File: src/rtl/rx_mac_to_buffer.sv
// rx_mac_to_buffer: writes MAC frames into the RX qword buffer as {length header, data qwords}
// and publishes the commit pointer only after a whole good frame and its header are stored.
module rx_mac_to_buffer #(
  parameter int BF = 9,
  parameter int MAX_FRAME_QW = 1200
) (
  input  logic          clk156,
  input  logic          reset,
  input  logic [63:0]   s_axis_tdata,
  input  logic [7:0]    s_axis_tkeep,
  input  logic          s_axis_tvalid,
  input  logic          s_axis_tlast,
  input  logic          s_axis_tuser,
  input  logic [BF+1:0] commited_rd_address,
  output logic [BF:0]   wr_addr,
  output logic [63:0]   wr_data,
  output logic          wr_en,
  output logic [BF+1:0] commited_wr_address,
  output logic [31:0]   frames_ok,
  output logic [31:0]   frames_dropped
);
  localparam int PW = BF + 2;
  localparam logic [PW-1:0] DEPTH = {1'b1, {(BF+1){1'b0}}};
  localparam logic [2:0] IDLE = 3'd0, DATA = 3'd1, HDR = 3'd2, CMT = 3'd3, DROP = 3'd4;
  logic [2:0] state;
  logic [PW-1:0] wr_ptr, occ, ptr1;
  logic [BF:0] hdr_ptr;
  logic [15:0] len, qw;
  logic [3:0] bytes;
  logic drop_pend, viol, no_room, stop;
  always_comb begin
    occ = wr_ptr - commited_rd_address;
    ptr1 = wr_ptr + PW'(1);
    no_room = occ >= DEPTH - PW'(1);
    stop = (occ == DEPTH) || (qw == 16'(MAX_FRAME_QW));
    bytes = 4'($countones(s_axis_tkeep));
  end
  // Outside a frame wr_ptr always equals the commit pointer, so CMT can start the next frame from wr_ptr
  always_ff @(posedge clk156 or posedge reset) begin
    if (reset) begin
      state <= IDLE;
      wr_ptr <= '0;
      hdr_ptr <= '0;
      len <= '0;
      qw <= '0;
      drop_pend <= 1'b0;
      viol <= 1'b0;
      wr_addr <= '0;
      wr_data <= '0;
      wr_en <= 1'b0;
      commited_wr_address <= '0;
      frames_ok <= '0;
      frames_dropped <= '0;
    end else begin
      wr_en <= 1'b0;
      case (state)
        IDLE, CMT: begin
          if (state == CMT) begin
            commited_wr_address <= wr_ptr;
            frames_ok <= frames_ok + 32'd1;
          end
          state <= IDLE;
          viol <= 1'b0;
          if (s_axis_tvalid && viol) state <= s_axis_tlast ? IDLE : DROP;
          else if (s_axis_tvalid && no_room) begin
            state <= s_axis_tlast ? IDLE : DROP;
            drop_pend <= !s_axis_tlast;
            if (s_axis_tlast) frames_dropped <= frames_dropped + 32'd1;
          end else if (s_axis_tvalid) begin
            hdr_ptr <= wr_ptr[BF:0];
            wr_en <= 1'b1;
            wr_addr <= ptr1[BF:0];
            wr_data <= s_axis_tdata;
            len <= 16'(bytes);
            qw <= 16'd1;
            if (s_axis_tlast && s_axis_tuser) frames_dropped <= frames_dropped + 32'd1;
            else begin
              wr_ptr <= wr_ptr + PW'(2);
              state <= s_axis_tlast ? HDR : DATA;
            end
          end
        end
        DATA: if (s_axis_tvalid) begin
          if (!stop) begin
            wr_en <= 1'b1;
            wr_addr <= wr_ptr[BF:0];
            wr_data <= s_axis_tdata;
            len <= len + 16'(bytes);
            qw <= qw + 16'd1;
          end
          if (stop || (s_axis_tlast && s_axis_tuser)) begin
            wr_ptr <= commited_wr_address;
            frames_dropped <= frames_dropped + 32'd1;
            drop_pend <= 1'b0;
            state <= s_axis_tlast ? IDLE : DROP;
          end else begin
            wr_ptr <= ptr1;
            if (s_axis_tlast) state <= HDR;
          end
        end
        HDR: begin
          wr_en <= 1'b1;
          wr_addr <= hdr_ptr;
          wr_data <= {48'h0, len};
          state <= CMT;
          // A beat arriving here breaks the IFG contract: count it now, swallow the rest of it after commit
          if (s_axis_tvalid) begin
            frames_dropped <= frames_dropped + 32'd1;
            viol <= !s_axis_tlast;
            drop_pend <= 1'b0;
          end
        end
        DROP: if (s_axis_tvalid && s_axis_tlast) begin
          state <= IDLE;
          drop_pend <= 1'b0;
          if (drop_pend) frames_dropped <= frames_dropped + 32'd1;
        end
        default: state <= IDLE;
      endcase
    end
  end
endmodule

File: config.mk
export PLATFORM = asap7
export DESIGN_NAME = rx_mac_to_buffer
export DESIGN_NICKNAME = d
export VERILOG_FILES = /design/src/rtl/rx_mac_to_buffer.sv
export SDC_FILE = /design/constraint.sdc
export NUM_CORES = 1
export LEC_CHECK = 0
export BUFFER_PORTS_ARGS = -buffer_cell BUFx2_ASAP7_75t_R
export CELL_PAD_IN_SITES_DETAIL_PLACEMENT = 0
export CELL_PAD_IN_SITES_GLOBAL_PLACEMENT = 2
export CORE_UTILIZATION = 38
export CORNER = WC
export CTS_CLUSTER_DIAMETER = 40
export DETAILED_ROUTE_END_ITERATION = 8
export HOLD_SLACK_MARGIN = 5.0
export MAX_ROUTING_LAYER = M5
export PLACE_DENSITY = 0.89
export SKIP_CTS_REPAIR_TIMING = 1
export SLEW_MARGIN = 20
export SYNTH_ARGS = -nofsm -noshare
export SYNTH_HDL_FRONTEND = slang
export SYNTH_SLANG_ARGS = --single-unit
File: constraint.sdc
# times in ps, capacitances in fF
create_clock -name clk156 -period 1480 [get_ports clk156]
set_input_delay 148 -clock clk156 [delete_from_list [all_inputs] [get_ports clk156]]
set_output_delay 148 -clock clk156 [all_outputs]
set_load 2 [all_outputs]
-- After elaboration in Yosys (flattened, before gate mapping)
Index checks and enable logic that the tools add are counted.
Widths: inputs -> output; s select.
- flip-flop bits (word level): 208
- ROM bits: 0
- bits in writable memories: 0
- logic and storage cells: 141
- memories: 0
- latch bits: 0
- input port bits: 88
- mux-type cells: 68
- equality and inequality tests: 21
- shift operators: 0
- $lt $le $gt $ge: 1
- multipliers: 0
- reduce and logical (&&, ||, !) cells: 22
- bitwise operators: 2
- $add $sub $neg: 14
- div/mod/pow operators: 0
- operators with widths (cell ; number):
    $mux 32 ; 10
    $mux 64 ; 5
    $pmux 64 s3 ; 1
    $mux 16 ; 10
    $pmux 32 s4 ; 1
    $mux 11 ; 6
    $add 32x1->32 const B ; 2
    $pmux 16 s2 ; 2
    $mux 10 ; 5
    $pmux 10 s3 ; 1
    $ne 2x2->1 const B ; 11
    $pmux 11 s2 ; 1
    $mux 3 ; 7
    $reduce_and 6->1 ; 3
    $add 16x1->16 const B ; 1
    $add 16x4->16 ; 1
    $eq 16x11->1 const B ; 1
    $mux 1 ; 12
    $ne 3x3->1 const B ; 4
    $pmux 3 s4 ; 1
    $add 11x1->11 const B ; 1
    $add 11x2->11 const B ; 1
    $eq 11x11->1 const B ; 1
    $ge 11x10->1 const B ; 1
    other kinds (25) ; 39

-- Depth between registers and ports, before layout
Gate-level depths: netlist of run 1.
- depth after elaboration: 7
- gate-level depth with buffers: 20
- gate-level depth less buffers: 17

-- Worst setup path before layout of run 1
OpenSTA, ideal clock, no wires.
- path type: input to register
- start: input s_axis_tkeep[1]
- end: register len[15]
- required time: 1444.5 ps
- path buffers: 0
- arrival: 1046.0 ps
- setup slack: 398.5 ps
- library setup time: 35.5 ps
- stages on the path: 17
- cells stage by stage: INVx1 -> FAx1 -> FAx1 -> INVx1 -> FAx1 -> INVx1 -> NAND2x1 -> XNOR2x2 -> XNOR2x2 -> FAx1 -> INVx1 -> MAJx2 -> MAJx2 -> OR4x1 -> OR4x1 -> OAI21x1 -> AND3x1
- word-level cells in the longest chain between the ends: 7
- ends and longest elaborated chain (item ; line ; RTL):
    start: declaration ; 10 ; input logic [7:0] s_axis_tkeep,
    $add 1x1->2 (implied by the code) ; 36 ; bytes = 4'($countones(s_axis_tkeep));
    $add 2x2->3 (implied by the code) ; 36 ;
    $add 3x3->4 (implied by the code) ; 36 ;
    $add 16x4->16 ; 88 ; len <= len + 16'(bytes);
    $mux 16 ; 84 ; if (!stop) begin
    $mux 16 ; 83 ; DATA: if (s_axis_tvalid) begin
    $pmux 16 s2 ; 56 ; case (state)
    end signal: assignment ; 74 ; len <= 16'(bytes);
    end signal: assignment ; 88 ;
    end: declaration ; 28 ; logic [15:0] len, qw;
Every way passes these cells. The select of a mux whose other input is x is not followed.
A chain may end at the register's enable or synchronous reset.

-- Final worst setup path of run 1
Same ends and word-level chain as after synthesis.

==> impl_metrics.toml, run 1 <==
[timing]
drv_slew = 0
max_freq_mhz = 955
setup_tns_ps = 0
hold_violations = 0
relSlewSlack_pct = 22.1
period_minus_slack_ps = 1047
worst_slack_ps = 433
skew_ps = 13.2
fin_crit_sh_pct = 70.8
worstMarginPinSlew_ps = 249
rsz0062_at_grt = "no"
finalSetupViolations = 0

[clock_tree]
root_buffer = "BUFx8"
cts_tree = "done"
clock_latency_ps = 121
clk_pin_slew_ps = 24
cts_sinks = 208
cts_buffers = 15
clockBufferDepth = 3
htreeDepth = 1

[drt]
finalWirelength_mm = 3.92
drc = 0
routed-wl-m4_um = 355
via_per_inst = 7.09
first_pass_iters = 4
m2_length_mm = 1.61
top_layer_used = "M5"
ant_nets = 0
dr_wl_m3_mm = 1.81
wl_per_cell_um = 2.17
drt-initial-drc-count = 232
via_count = 12800

[finish]
drive_gt1_share_pct = 33.0
fin_nets = 1731
final_area_um2 = 209
num_antenna_cells = 0
area_growth_pct = 17.9

[synth]
synth.top_cell.area_share_pct = 44.5
avgSynthCellArea_um2 = 0.142
netlist_area_um2 = 177
synth_top_cell_by_area = "DFFASRHQNx1"
ys_seq_area_share_pct = 44.5
syn-instance-count = 1243
ys_types = 45
synth-main-ff-cell = "DFFASRHQNx1"
synth_warnings = 1
ys_async_sr_fraction_pct = 100
ys_ff_latch = 208
synth_area_leaders = "DFFASRHQNx1 45%, XNOR2x2 6.1%, INVx1 4.7%"

[floorplanning]
die_h_um = 23.6
fp.coreArea_um2 = 460
ios = 238
fp-row-count = 79
fp.dieW_um = 23.6
dieArea_um2 = 556
start_util_pct = 38.5

[power]
peakVddDrop_mv = 1.70
p_leak_nw = 2070
power_density_nw_per_um2 = 3260

[global_route]
overflow = 0
grt_pass1_wl_mm = 6.14
track_usage_pct = 10.8
grt_max_degree = 79
grt_pass1_vias = 11700

[worst_setup_path]
critPathLaunchType = "input pin"
r2r-end = "wr_data[42]"
crit_path_end_kind = "flop"
crit_type = "input pin to flop"
worst_ep_arrival_time_ps = 1129
reg2reg_from = "wr_ptr[0]"
crit_fanout = 8
reg2reg_slack_ps = 510
critical_path_required_ps = 1562
reg2regPathDepth = 15

[min_path]
hold_end = "wr_data[60]"
min_path_type = "input pin to flop"
hp-start = "s_axis_tdata[60]"
min_path_cells = 3

[placement]
dp_hpwl_mm = 2.83
gp_congestion = 0.593
dp_slack_ps = 310
io_buffers = 237
post_dp_cell_area_um2 = 203

[flow_run]
cap_violations = 0

[status]
outcome = "finished clean"
[power by group]
part	internal (mW)	switching, mW	leakage (nW)	total [mW]
sequential	0.172	0.0344	468	0.207
clock	0.0638	0.0488	128	0.113
combinational	0.167	0.193	1480	0.361
[cell type report]
| type | count | area (um2) |
|---|---|---|
| Clock buffer | 23 | 5.72 |
| Inverter | 192 | 8.51 |
| Sequential cell | 208 | 78.8 |
| Multi-Input combinational cell | 763 | 83.2 |
| Tap cell | 158 | 4.61 |
| Tie cell | 208 | 9.10 |
| Clock inverter | 2 | 0.525 |
| Fill cell | 2418 | 251 |
| Timing Repair Buffer | 249 | 18.3 |
[worst max-delay path, cell delays in order]
cell and delay, ps:
BUFx2 20, INVx1 16, FAx1 102, FAx1 119, INVx1 29, FAx1 106, INVx1 37, NAND2x1 41
XNOR2x2 63, XNOR2x2 46, FAx1 36, INVx1 40, MAJx2 53, MAJx2 57, OR4x1 77, OR4x1 75
OAI21x1 22, AND3x1 39
[worst max path at each step]
stage | start | to | slack [ps]
final | s_axis_tkeep[1] | len[15] | 433
after detailed placement | s_axis_tkeep[1] | len[15] | 310
after global placement | s_axis_tkeep[1] | len[15] | 335
after global routing | s_axis_tkeep[1] | len[15] | 388
after CTS | s_axis_tkeep[1] | len[15] | 431
after floorplan | reset | commited_wr_address[0] | 327
[per-stage QoR]
stage	instances	util, %	power, mW	hold WS (ps)
2_1_floorplan	1450	-	0.515	77.8
3_3_place_gp	1778	44.1	0.569	81.9
3_5_place_dp	1778	44.1	0.572	81.9
4_1_cts	1803	45.4	0.686	71.0
5_1_grt	1803	45.4	0.711	67.4
6_report	1803	45.4	0.681	73.9
[cells in the final DEF, fill, tap and decap left out, drive strengths merged, types with 39 or more instances in the layout]
master	n
AND2	41
AND3	76
AO21	90
AOI21	43
BUF	272
DFFASRHQN	208
INV	193
NAND2	58
OA21	39
OR3	69
OR4	42
TIEHI	208
XNOR2	72
[cell usage after synthesis (4+ instances only)]
| cell | instances |
|---|---|
| AND2x2 | 41 |
| AND3x1 | 76 |
| AND4x1 | 12 |
| AO211x2 | 6 |
| AO21x1 | 78 |
| AO21x2 | 12 |
| AO221x1 | 6 |
| AO32x1 | 5 |
| AOI21x1 | 43 |
| BUFx2 | 63 |
| BUFx3 | 10 |
| BUFx6f | 4 |
| DFFASRHQNx1 | 208 |
| FAx1 | 6 |
| INVx1 | 190 |
| MAJx2 | 6 |
| NAND2x1 | 58 |
| NOR2x1 | 28 |
| OA211x2 | 35 |
| OA21x2 | 39 |
| OA22x2 | 4 |
| OAI21x1 | 35 |
| OAI22x1 | 8 |
| OR2x2 | 33 |
| OR3x1 | 69 |
| OR4x1 | 42 |
| OR5x1 | 13 |
| XNOR2x1 | 5 |
| XNOR2x2 | 67 |
| XOR2x2 | 15 |
[state kept, by name, indices dropped and copies added, names as in the netlist, 10 cells and up]
signal	count
frames_ok	32
commited_wr_address	11
len	16
hdr_ptr	10
wr_data	64
frames_dropped	32
wr_addr	10
qw	16
wr_ptr	11
[cells by family after synthesis]
kind of cell | count (synthesis) | synth area share [%]
simple gates | 377 | 19.5
other cells | 1 | 0.0247
compound gates | 287 | 18.4
buf+inv | 271 | 8.50
xor+xnor | 87 | 7.92
fa+ha+maj | 12 | 1.14
flops | 208 | 44.5
[layer usage]
layer | global-route usage (%) | vias to the layer above
M5 | 1.93 | 0
M3 | 16.0 | 686
M6 | - | 0
M7 | - | -
M1 | - | 4720
M4 | 1.68 | 125
M2 | 21.0 | 7246
No activity file was read; power rests on OpenSTA's default activity.
==> run 2, diff against run 1 <==
ABC_AREA = 1   (was unset)
CORE_UTILIZATION = 39   (was 38)
PLACE_DENSITY = 0.9   (was 0.89)
clock period = 1045 ps   (was 1480 ps; I/O delays follow)
==> run 2 against run 1 <==
Sequential cell count stayed put. Die area grew 15%. Cell area is 18% higher. Count of clock-buffer cells in the layout unchanged. Critical path type is now flop to flop. Largest power group unchanged. Highest routed layer unchanged.
==> impl_metrics.toml, run 2 <==
[synth]
synth_xor_area_share_pct = 6.94
synth_top_cell_by_area = "DFFASRHQNx1"
ys_seq_area_share_pct = 37.1
syn-instance-count = 1587
yosys.area_share.simple_pct = 27.7
synth.top_cell.area_share_pct = 37.1
synth_warnings = 1
synth.most_common_cell = "INVx1"
synthTopCellsByCount = "269 x INVx1, 208 x DFFASRHQNx1, 175 x OAI21x1"
synth_comb_area_leader = "simple AND/OR/NAND/NOR gates"
synth_area_leaders = "DFFASRHQNx1 37%, OAI21x1 9.6%, NAND3x1 7.5%"
ys_ff_latch = 208
avgSynthCellArea_um2 = 0.134
synth_fa_ha_area_share_pct = 0.576
ys_types = 35
ys_async_sr_fraction_pct = 100
synth-main-ff-cell = "DFFASRHQNx1"
synth_compound_area_share_pct = 18.4
netlist_area_um2 = 213

[status]
outcome = "finished clean"

[drt]
drc = 0
finalWirelength_mm = 4.60
wl_per_cell_um = 2.11
ant_nets = 0
first_pass_iters = 5
drt-initial-drc-count = 253
via_count = 14700
via_per_inst = 6.73

[floorplanning]
ios = 238
die_h_um = 25.3
fp-row-count = 86
start_util_pct = 39.3
fp.coreArea_um2 = 540
fp.dieW_um = 25.3
dieArea_um2 = 643

[power]
netSwitchingFraction_pct = 48.0
seqPwrFrac_pct = 25.6
p_int_mw = 0.577
pwr-share-clk_pct = 14.1
power_density_nw_per_um2 = 4530
report.power.total_mw = 1.11
p_leak_nw = 2450
net-switching-power_mw = 0.534
combPwrFrac_pct = 60.4
peakVddDrop_mv = 1.95

[finish]
largest_register_ffs = 64
layout_common_cells = "266 x INVx1, 249 x BUFx2, 208 x DFFASRHQNx1, 208 x TIEHIx1, 175 x OAI21x1"
top_regs = "wr_data x64, frames_dropped x32, frames_ok x32"
area_growth_pct = 15.5
final_common_cell = "INVx1"
regMostFlops = "wr_data"
drive_gt1_share_pct = 26.1
final_area_um2 = 246
fin_nets = 2092
num_antenna_cells = 0

[worst_setup_path]
crit_fanout = 44
critPathLaunchType = "flop"
worst_path_most_repeated_cell = "OAI21x1"
crit_path_end_kind = "flop"
slowest_stage = "BUFx5"
r2r-end = "wr_data[52]"
worst_ep_arrival_time_ps = 975
reg2reg_from = "wr_ptr[0]"
reg2regPathDepth = 17
critical-path-max-stage-delay_ps = 111
critical_path_required_ps = 1124
cp_top_family = "simple AND/OR/NAND/NOR gates"
path_cells = "AND2x2 -> FAx1 -> INVx1 -> AOI21x1 -> OAI21x1 -> OAI21x1 -> NAND2x1 -> AOI211x1 -> NOR2x2 -> INVx2 -> OAI21x1 -> NAND2x2 -> NAND2x2 -> NOR2x2 -> BUFx5 -> NAND3x1 -> OAI21x1"
crit_type = "flop to flop"
reg2reg_slack_ps = 149
path_buf_inv = 3

[clock_tree]
root_buffer = "BUFx8"
cts_buffers = 15
htreeDepth = 1
clock_latency_ps = 118
clk_pin_slew_ps = 21
clockBufferDepth = 3
cts_tree = "done"
cts_sinks = 208

[global_route]
grt_pass1_vias = 13800
grt_pass1_wl_mm = 7.23
track_usage_pct = 11.1
overflow = 0
grt_max_degree = 72

[placement]
gp_congestion = 0.622
io_buffers = 237
post_dp_cell_area_um2 = 239
dp_slack_ps = 45.7
dp_hpwl_mm = 3.46

[timing]
worstMarginPinSlew_ps = 246
hold_violations = 0
relSlewSlack_pct = 23.0
worst_slack_ps = 149
finalSetupViolations = 0
fin_crit_sh_pct = 85.8
finalHoldWorstSlack_ps = 34.7
max_freq_mhz = 1120
rsz0062_at_grt = "no"
period_minus_slack_ps = 896
setup_tns_ps = 0
skew_ps = 10.9
drv_slew = 0

[min_path]
min_path_type = "input pin to async pin"

[flow_run]
cap_violations = 0
run 2: cell count changes after synthesis, moves of 20 or more:
cell	before	now
AND2x2	41	99
AO21x1	78	98
INVx1	190	269
NAND2x1	58	102
NAND3x1	0	99
NOR2x1	28	148
OA211x2	35	0
OAI21x1	35	175
OR2x2	33	1
OR3x1	69	15
OR4x1	42	2
XNOR2x2	67	14
XOR2x2	15	78
run 2: stage by stage:
stage / instances / utilization [%]
final: 2178 / 45.4
after global routing: 2178 / 45.4
after CTS: 2174 / 45.3
after detailed placement: 2149 / 44.2
after global placement: 2149 / 44.2
after floorplan: 1794 / -
run 2: worst max path at each step:
stage                   to       startpoint  slack [ps]  depth (start not counted)
6_report       wr_data[52]        wr_ptr[0]         149                         17
2_1_floorplan       len[7]  s_axis_tkeep[1]         148                         18
5_1_grt        wr_data[51]        wr_ptr[0]         115                         17
4_1_cts        wr_data[52]        wr_ptr[0]         157                         17
3_5_place_dp        len[9]  s_axis_tkeep[0]          46                         19
3_3_place_gp        len[8]  s_axis_tkeep[1]          55                         19
run 2: power groups by stage:
stage               Combinational, mW  Sequential [mW]  Clock, mW
floorplan                       0.595            0.276          0
global placement                0.670            0.287          0
detailed placement              0.673            0.288          0
CTS                             0.675            0.285      0.160
global route                    0.710            0.289      0.166
finish                          0.672            0.285      0.157
run 2: logic make-up (layout without fill, tap and decap cells):
family | count (synthesis) | in the layout
xor gates and xnor gates | 92 | 92
buffers and inverters | 351 | 563
and+or+nand+nor | 570 | 570
adders and majority gates | 6 | 6
AOI/OAI and AO/OA | 359 | 359
other | 1 | 208
DFF | 208 | 208
run 2: final cells by class:
cell class,instances,area (um2)
Clock buffer,23,5.63
Multi-Input combinational cell,1027,114
Timing Repair Buffer,265,20.5
Sequential cell,208,78.8
Inverter,273,12.1
Fill cell,2799,295
Tap cell,172,5.02
Clock inverter,2,0.408
Tie cell,208,9.10
run 2: per-layer routing:
metal / GRT usage (%) / routed length, um / vias to the layer above
M3: 17.8 / 2280 / 690
M1: - / - / 5636
M6: - / 0 / 0
M5: 1.70 / 151 / 0
M4: 1.85 / 353 / 161
M2: 20.1 / 1820 / 8180
M7: - / 0 / -
==> run 3, diff against run 2 <==
ABC_AREA = unset   (was 1)
CORE_UTILIZATION = 38   (was 39)
PLACE_DENSITY = 0.89   (was 0.9)
SLEW_MARGIN = unset   (was 20)
==> run 3 against run 2 <==
Routed wire length down 13%. Register-to-register slack better by 7 ps. Hold slack worse by 4.3 ps. Final cell count down 17%. Via count down 13%. First-iteration DRC count up 17%. Critical path type is now input pin to flop. Largest cell class unchanged.
==> impl_metrics.toml, run 3 (synthesized netlist as in run 1, its figures left out) <==
[worst_setup_path]
crit_fanout = 4
crit_path_end_kind = "flop"
worst_ep_arrival_time_ps = 1009
crit_type = "input pin to flop"
critPathLaunchType = "input pin"
critical_path_required_ps = 1129

[power]
report.power.total_mw = 0.960
peakVddDrop_mv = 2.13
power_density_nw_per_um2 = 4590
p_leak_nw = 2080

[global_route]
grt_pass1_wl_mm = 6.23
track_usage_pct = 11.0
overflow = 0
grt_pass1_vias = 11500
grt_max_degree = 88

[drt]
drc = 0
via_per_inst = 7.00
first_pass_iters = 4
via_count = 12700
ant_nets = 0
finalWirelength_mm = 4.02
drt-initial-drc-count = 296
wl_per_cell_um = 2.21

[floorplanning]
dieArea_um2 = 556
start_util_pct = 38.5
ios = 238
fp.dieW_um = 23.6
fp.coreArea_um2 = 460
fp-row-count = 79
die_h_um = 23.6

[clock_tree]
htreeDepth = 1
clk_pin_slew_ps = 20
root_buffer = "BUFx8"
cts_buffers = 15
cts_tree = "done"
clock_latency_ps = 122
cts_sinks = 208
clockBufferDepth = 3

[timing]
rsz0062_at_grt = "no"
hold_violations = 0
finalHoldWorstSlack_ps = 30.4
worstMarginPinSlew_ps = 254
skew_ps = 12.3
fin_crit_sh_pct = 88.5
max_freq_mhz = 1080
period_minus_slack_ps = 924
finalSetupViolations = 0
relSlewSlack_pct = 20.7
drv_slew = 0

[finish]
largest_register_ffs = 64
num_antenna_cells = 0
layout_common_cells = "258 x BUFx2, 208 x DFFASRHQNx1, 208 x TIEHIx1"
top_regs = "wr_data x64, frames_dropped x32, frames_ok x32"
regMostFlops = "wr_data"
area_growth_pct = 18.2
fin_nets = 1744
final_common_cell = "BUFx2"
drive_gt1_share_pct = 33.5

[placement]
gp_congestion = 0.598
io_buffers = 237
dp_hpwl_mm = 2.95

[status]
outcome = "finished clean"

[flow_run]
cap_violations = 0

[min_path]
min_path_type = "input pin to async pin"
[run 3: cell types whose count changed in the layout (fill, tap and decap cells not counted), moves of 53 or more]
cell,previous run,this run
XNOR2x2,14,67
AND2x2,99,41
NAND3x1,99,0
XOR2x2,78,15
INVx1,266,189
OAI21x1,175,35
OR3x1,15,69
NOR2x1,148,28
[run 3: metal layers]
metal  up-vias  track usage, %  wire, um
M1        4746               -         -
M2        7223            21.4      1670
M3         620            15.8      1830
M4         127            2.11       359
M5           0            2.25       166
M6           0               -         0
M7           -               -         0
[run 3: final timing paths]
kind	from	end	slack, ps	depth (start not counted)
setup / recovery	s_axis_tkeep[1]	len[15]	121	18
hold / removal	reset	wr_data[35]	30	2
setup reg to reg	wr_ptr[1]	wr_data[24]	156	13
hold reg to reg	drop_pend	drop_pend	81	1
max in group asynchronous	reset	wr_addr[9]	759	3
min in group clk156	s_axis_tdata[25]	wr_data[25]	33	3
[run 3: power breakdown]
group	total [mW]	leakage [nW]	internal, mW	switching [mW]
clock	0.151	118	0.0809	0.0697
sequential	0.289	468	0.244	0.0449
combinational	0.521	1490	0.239	0.280
[run 3: critical path, stage by stage]
cell,delay [ps]
BUFx2,20
INVx1,16
FAx1,100
FAx1,120
INVx1,30
FAx1,80
INVx1,33
NAND2x1,23
XNOR2x2,47
XNOR2x2,59
FAx1,36
INVx1,31
MAJx2,50
MAJx2,45
OR4x1,72
OR4x1,75
OAI21x1,22
AND3x1,40
[run 3: final cells by class]
class	count	area [um2]
clock buffer	19	5.00
clock inverter	6	0.816
fill	2357	250
inverter	192	8.54
multi-input combinational	763	83.2
sequential	208	78.8
tap	158	4.61
tie	208	9.10
timing repair buffer	262	19.3
[run 3: metrics by stage]
stage               area [um2]  TNS (ps)  utilization, %  cells  setup WS (ps)
finish                     209         0            45.6   1816            121
global route               209         0            45.6   1816           91.2
CTS                        209         0            45.6   1816            124
detailed placement         204    -0.505            44.3   1791         -0.505
global placement           204         0            44.3   1791           13.5
floorplan                  186         0               -   1450           6.97
